`config.mk`:
```
export PLATFORM = ihp-sg13g2
export DESIGN_NAME = hazard_ctrl
export DESIGN_NICKNAME = d
export VERILOG_FILES = /design/src/rtl/hazard_ctrl.sv
export SDC_FILE = /design/constraint.sdc
export NUM_CORES = 1
export LEC_CHECK = 0
export BUFFER_PORTS_ARGS = -buffer_cell sg13g2_buf_4
export CELL_PAD_IN_SITES_DETAIL_PLACEMENT = 1
export CELL_PAD_IN_SITES_GLOBAL_PLACEMENT = 1
export CORE_MARGIN = 35
export CORE_UTILIZATION = 39
export DETAILED_ROUTE_END_ITERATION = 6
export GPL_TIMING_DRIVEN = 0
export PLACE_DENSITY = 0.75
export REMOVE_ABC_BUFFERS = 1
export SLEW_MARGIN = 20
export SYNTH_ARGS = -nofsm -noshare
export SYNTH_HDL_FRONTEND = slang
export SYNTH_SLANG_ARGS = --single-unit
```
`constraint.sdc`:
```
create_clock -name clk -period 1.1 [get_ports clk]
set_input_delay 0.055 -clock clk [delete_from_list [all_inputs] [get_ports clk]]
set_output_delay 0.055 -clock clk [all_outputs]
set_load 0.01 [all_outputs]
```
`src/rtl/hazard_ctrl.sv`:
```
// Pipeline hazard controller: DEPTH-entry scoreboard (EX..WB), operand forwarding select,
// load-use / scoreboard stall, branch flush and saturating stall counter.
// Optional feature macro: HAZARD_FWD_EN (forwarding enabled when defined).
module hazard_ctrl #(
   parameter int unsigned DEPTH = 3,
   parameter int unsigned CNT_W = 32
) (
   input  logic             clk,
   input  logic             rst_n,
   input  logic             valid_id,
   input  logic [4:0]       rs1_id,
   input  logic [4:0]       rs2_id,
   input  logic             rs1use,
   input  logic             rs2use,
   input  logic [4:0]       rd_id,
   input  logic [1:0]       hazard_optype,
   input  logic             branch_id,
   output logic             stall_if,
   output logic             stall_id,
   output logic             bubble_ex,
   output logic             flush_if,
   output logic [1:0]       fwd_a,
   output logic [1:0]       fwd_b,
   output logic [CNT_W-1:0] stall_cnt
);

   localparam int unsigned RW = 5;

   typedef struct packed {
      logic          v;
      logic [RW-1:0] rd;
      logic          ld;
   } entry_t;

   entry_t           sb [DEPTH];
   logic [CNT_W-1:0] cnt_q;
   logic [DEPTH-2:0] m_a;
   logic [DEPTH-2:0] m_b;
   logic             load_use;
   logic             sb_hit;
   logic             stall;
   logic             push;
   logic [1:0]       sel_a;
   logic [1:0]       sel_b;

   // Source matches against every entry that can still be a hazard (WB excluded).
   always_comb begin : match
      m_a = '0;
      m_b = '0;
      for (int unsigned k = 0; k < DEPTH - 1; k++) begin
         m_a[k] = rs1use && (rs1_id != '0) && sb[k].v && (sb[k].rd == rs1_id);
         m_b[k] = rs2use && (rs2_id != '0) && sb[k].v && (sb[k].rd == rs2_id);
      end
   end

`ifdef HAZARD_FWD_EN
   // Youngest match wins; a load still in EX cannot forward, it stalls instead.
   function automatic logic [1:0] fwd_pick(input logic [1:0] m, input logic ld0,
                                           input logic ld1);
      logic [1:0] sel;
      sel = 2'b00;
      if (m[0])      sel = ld0 ? 2'b00 : 2'b01;
      else if (m[1]) sel = ld1 ? 2'b11 : 2'b10;
      return sel;
   endfunction

   always_comb begin : hazard_fwd
      load_use = sb[0].ld && (m_a[0] || m_b[0]);
      sb_hit   = 1'b0;
      for (int unsigned k = 2; k < DEPTH - 1; k++) begin
         sb_hit = sb_hit | m_a[k] | m_b[k];
      end
      sel_a = fwd_pick(m_a[1:0], sb[0].ld, sb[1].ld);
      sel_b = fwd_pick(m_b[1:0], sb[0].ld, sb[1].ld);
   end
`else
   always_comb begin : hazard_nofwd
      load_use = 1'b0;
      sb_hit   = (|m_a) || (|m_b);
      sel_a    = 2'b00;
      sel_b    = 2'b00;
   end
`endif

   assign stall = rst_n && valid_id && (load_use || sb_hit);
   assign push  = valid_id && (hazard_optype == 2'b01 || hazard_optype == 2'b10)
                  && (rd_id != '0) && !stall;

   assign stall_if  = stall;
   assign stall_id  = stall;
   assign bubble_ex = stall;
   assign flush_if  = rst_n && branch_id && !stall;
   assign fwd_a     = rst_n ? sel_a : 2'b00;
   assign fwd_b     = rst_n ? sel_b : 2'b00;
   assign stall_cnt = cnt_q;

   // Scoreboard shifts every cycle; a stalled ID injects an empty slot into EX.
   always_ff @(posedge clk or negedge rst_n) begin
      if (!rst_n) begin
         for (int unsigned k = 0; k < DEPTH; k++) sb[k] <= '0;
         cnt_q <= '0;
      end else begin
         for (int unsigned k = 1; k < DEPTH; k++) sb[k] <= sb[k-1];
         sb[0] <= '{v: push, rd: rd_id, ld: (hazard_optype == 2'b10)};
         if (stall && (cnt_q != '1)) cnt_q <= cnt_q + CNT_W'(1);
      end
   end

endmodule
```
==> run summary <==
Tapcells: 0
Sw frac: 15.4%
Ranking of synthesized cells by area: sg13g2_dfrbpq_1, sg13g2_xor2_1, sg13g2_xnor2_1
Final setup margin: -0.369 ns
IR Drop Worst-Case VDD: 0.00456 V
Cell at the root of the clock tree: sg13g2_buf_4
Number of distinct standard cells referenced by the synthesized netlist: 29
Setup Viol. Count Final: 37
Part of the Yosys area used for sequential elements: 53.7%
Final Cycle Share: 134%
Dpl hpwl: 8000 um
Endpoint arrival time on the critical path: 1.58 ns
Antenna Cells: 0
Clock latency at the later pin of the worst-skew pair: 0.23 ns
Instance count of the mapped netlist: 205
Vias in the first global route: 2,103
Per-cell via count in the routed design: 5.87
Total CTS buffers: 9
Worst-case headroom to the max-slew limit: 89.9%
Initial standard-cell utilization of the core: 40.3%
Number of pins exceeding their max-slew limit in the final report: 0
Max Clock Freq: 0.681 GHz
Required time worst endpoint: 1.21 ns
Power share of the clock group: 21.8%
Netlist area before placement: 4020 sq um
Setup repair after global routing missed its margin: true
GRT Overall Usage: 5.03%
Die footprint: 29,400 sq um
Internal cell power: 0.00261 W
Final wirelength: 10,900 um
Post-route cell area: 5820 sq um
Max-cap violations: 0
Total vias in the final route: 1,902
Critical Path Sink Type: flip-flop
Worst Hold Slack: 0.0575 ns
Top-area cell type share of the netlist area: 53.7%
Max-fanout violation count: 0
Final nets: 345
Run status: finished with violations
Bufs on Longest Clock Path: 2
Setup slack on the worst flop-to-flop path: -0.37 ns
Clock tree from TritonCTS: built
Maximum number of pins on one net before global-route repair: 9
I/O pin cnt: 63
Antenna violations before repair: 0
Power Density: 530 nW/um^2
Mean instance size in the synthesized netlist: 19.6 sq um
Crit-path max FO: 8
Flop pwr share: 71.6%
Initial DRT Pass Iterations: 4
First-pass GRT wire length: 16,000 um
Startpoint type of the worst setup path: flip-flop
Comb pwr share: 6.6%
Placer congestion estimate: 0.527
Share of final-layout standard cells stronger than drive strength 1: 42.0%
Signed area change from the synthesized netlist to the final layout: 44.9%
Violated checks: negative setup slack
Die W: 171 um
Final critical-path required period: 1.47 ns
Fin util: 58.5%
Site row count: 26
Register clock-pin slew on the reported worst setup and hold paths: 0.05 ns
DRC marker count from the first detailed-route iteration: 64
Placed Area: 4860 sq um
Slew at the pin closest to its max-slew limit: 0.254 ns
Post-place setup slack: -0.836 ns
Layout Skew: 0.00329 ns
Die Height: 171 um
Total congestion overflow: 0
Number of clock sinks: 44
Lkg Pwr: 272 nW
Setup TNS: -10.01 ns
H-tree lvl count: 3
Synth warnings: 1
Residual DRC count: 0
Kind of critical path: flip-flop to flip-flop
Flip-flop and latch count after synthesis: 44
Core area: 9950 sq um
Net switching component of the power: 0.000475 W
Average wire per cell in the routed design: 33.5 um
Total of buffers placed on input and output ports: 58
Top flip-flop cell by instance count after synthesis: sg13g2_dfrbpq_1
Largest area contributor in the netlist: sg13g2_dfrbpq_1
Final ANT Viol Nets: 0
Min-delay worst type: input pin to flip-flop
Hold Fails Final Rpt: 0
-- cell families (layout without fill, tap and decap cells) --
| group | Yosys count | count (layout) | synth area share [%] |
|---|---|---|---|
| AO/OA/AOI/OAI | 6 | 6 | 1.44 |
| XOR/XNOR | 51 | 51 | 18.4 |
| buffers and inverters | 17 | 133 | 4.34 |
| AND/OR/NAND/NOR | 85 | 85 | 21.5 |
| multiplexers | 1 | 1 | 0.452 |
| other | 1 | 4 | 0.181 |
| flip-flops | 44 | 44 | 53.7 |
-- cell usage in the layout, fill, tap and decap left out, types with 3 or more instances in the layout --
cell,Yosys,layout
sg13g2_dlygate4sd3_1,0,6
sg13g2_xor2_1,28,28
sg13g2_and2_1,9,9
sg13g2_tielo,1,4
sg13g2_buf_1,7,36
sg13g2_buf_4,1,66
sg13g2_and3_1,5,3
sg13g2_inv_1,4,8
sg13g2_nor4_2,0,5
sg13g2_buf_8,3,8
sg13g2_xnor2_1,23,23
sg13g2_and4_1,3,3
sg13g2_nand2_2,1,3
sg13g2_nor3_2,0,12
sg13g2_nor2_2,1,3
sg13g2_buf_16,0,3
sg13g2_nand4_1,16,16
sg13g2_nand3_1,16,16
sg13g2_dfrbpq_2,0,24
sg13g2_dfrbpq_1,44,20
sg13g2_o21ai_1,3,3
sg13g2_buf_2,1,5
-- power groups by stage --
| stage | Clock [W] | Combinational (W) | Sequential, W |
|---|---|---|---|
| 6_report | 0.000672 | 0.000204 | 0.00221 |
| 5_1_grt | 0.000752 | 0.000220 | 0.00221 |
| 4_1_cts | 0.000690 | 0.000202 | 0.00221 |
| 3_3_place_gp | 0 | 0.000159 | 0.00223 |
| 3_5_place_dp | 0 | 0.000172 | 0.00223 |
| 2_1_floorplan | 0 | 0.0000564 | 0.00222 |
-- per-stage QoR --
| step | total power [W] | std cells |
|---|---|---|
| after floorplan | 0.00228 | 196 |
| after CTS | 0.00310 | 319 |
| final | 0.00308 | 324 |
| after global placement | 0.00239 | 254 |
| after global routing | 0.00318 | 324 |
| after detailed placement | 0.00240 | 271 |
-- worst max-delay path, cell delays in order (launching register included) --
cell             delay, ns
sg13g2_dfrbpq_2       0.20
sg13g2_xor2_1         0.12
sg13g2_nor4_2         0.18
sg13g2_a22oi_1        0.14
sg13g2_nor3_2         0.13
sg13g2_nor2_2         0.07
sg13g2_buf_8          0.09
sg13g2_inv_8          0.03
sg13g2_buf_16         0.07
sg13g2_buf_16         0.07
sg13g2_nand4_1        0.14
sg13g2_xnor2_1        0.13
-- registers in the layout (all words and copies together), names as in the netlist --
register,count
sb,12
stall_cnt,32
-- cell type report --
class / count / area, sq um
Tie cell: 4 / 29.0
Inverter: 5 / 39.9
Clock inverter: 4 / 21.8
Multi-Input combinational cell: 143 / 1840
Fill cell: 643 / 4140
Timing Repair Buffer: 115 / 1560
Sequential cell: 44 / 2200
Clock buffer: 9 / 131
-- metal layers --
metal	wire, um	global-route usage [%]	up-vias
Metal2	6270	13.1	913
Metal5	0	0	-
Metal1	-	-	985
Metal4	26	0.0457	0
Metal3	4570	7.57	4
-- cells in the mapped netlist, types with 3 or more instances --
cell and instances:
sg13g2_and4_1 3, sg13g2_and3_1 5, sg13g2_nor4_1 7, sg13g2_and2_1 9
sg13g2_nor3_1 13, sg13g2_buf_1 7, sg13g2_inv_1 4, sg13g2_xor2_1 28
sg13g2_o21ai_1 3, sg13g2_buf_8 3, sg13g2_nand4_1 16, sg13g2_nor2_1 4
sg13g2_xnor2_1 23, sg13g2_dfrbpq_1 44, sg13g2_nand3_1 16, sg13g2_nand2_1 4
-- final timing paths --
kind,cells past startpoint,from,endpoint
setup / recovery,11,sb[17],stall_cnt[28]
hold / removal,4,hazard_optype[1],sb[20]
setup reg to reg,11,sb[17],stall_cnt[28]
hold reg to reg,0,sb[20],sb[13]
max in group asynchronous,3,rst_n,stall_cnt[18]
min in group asynchronous,2,rst_n,stall_cnt[9]
-- repair_timing --
item	CTS	global route
pin swaps	34	12
setup buffers	36	6
setup endpoints to repair	37	37
hold buffers	6	0
gates cloned	0	0
endpoints found under the hold margin	6	0
gates resized for setup	80	4
Note: power is estimated with default switching activity, not from simulation.
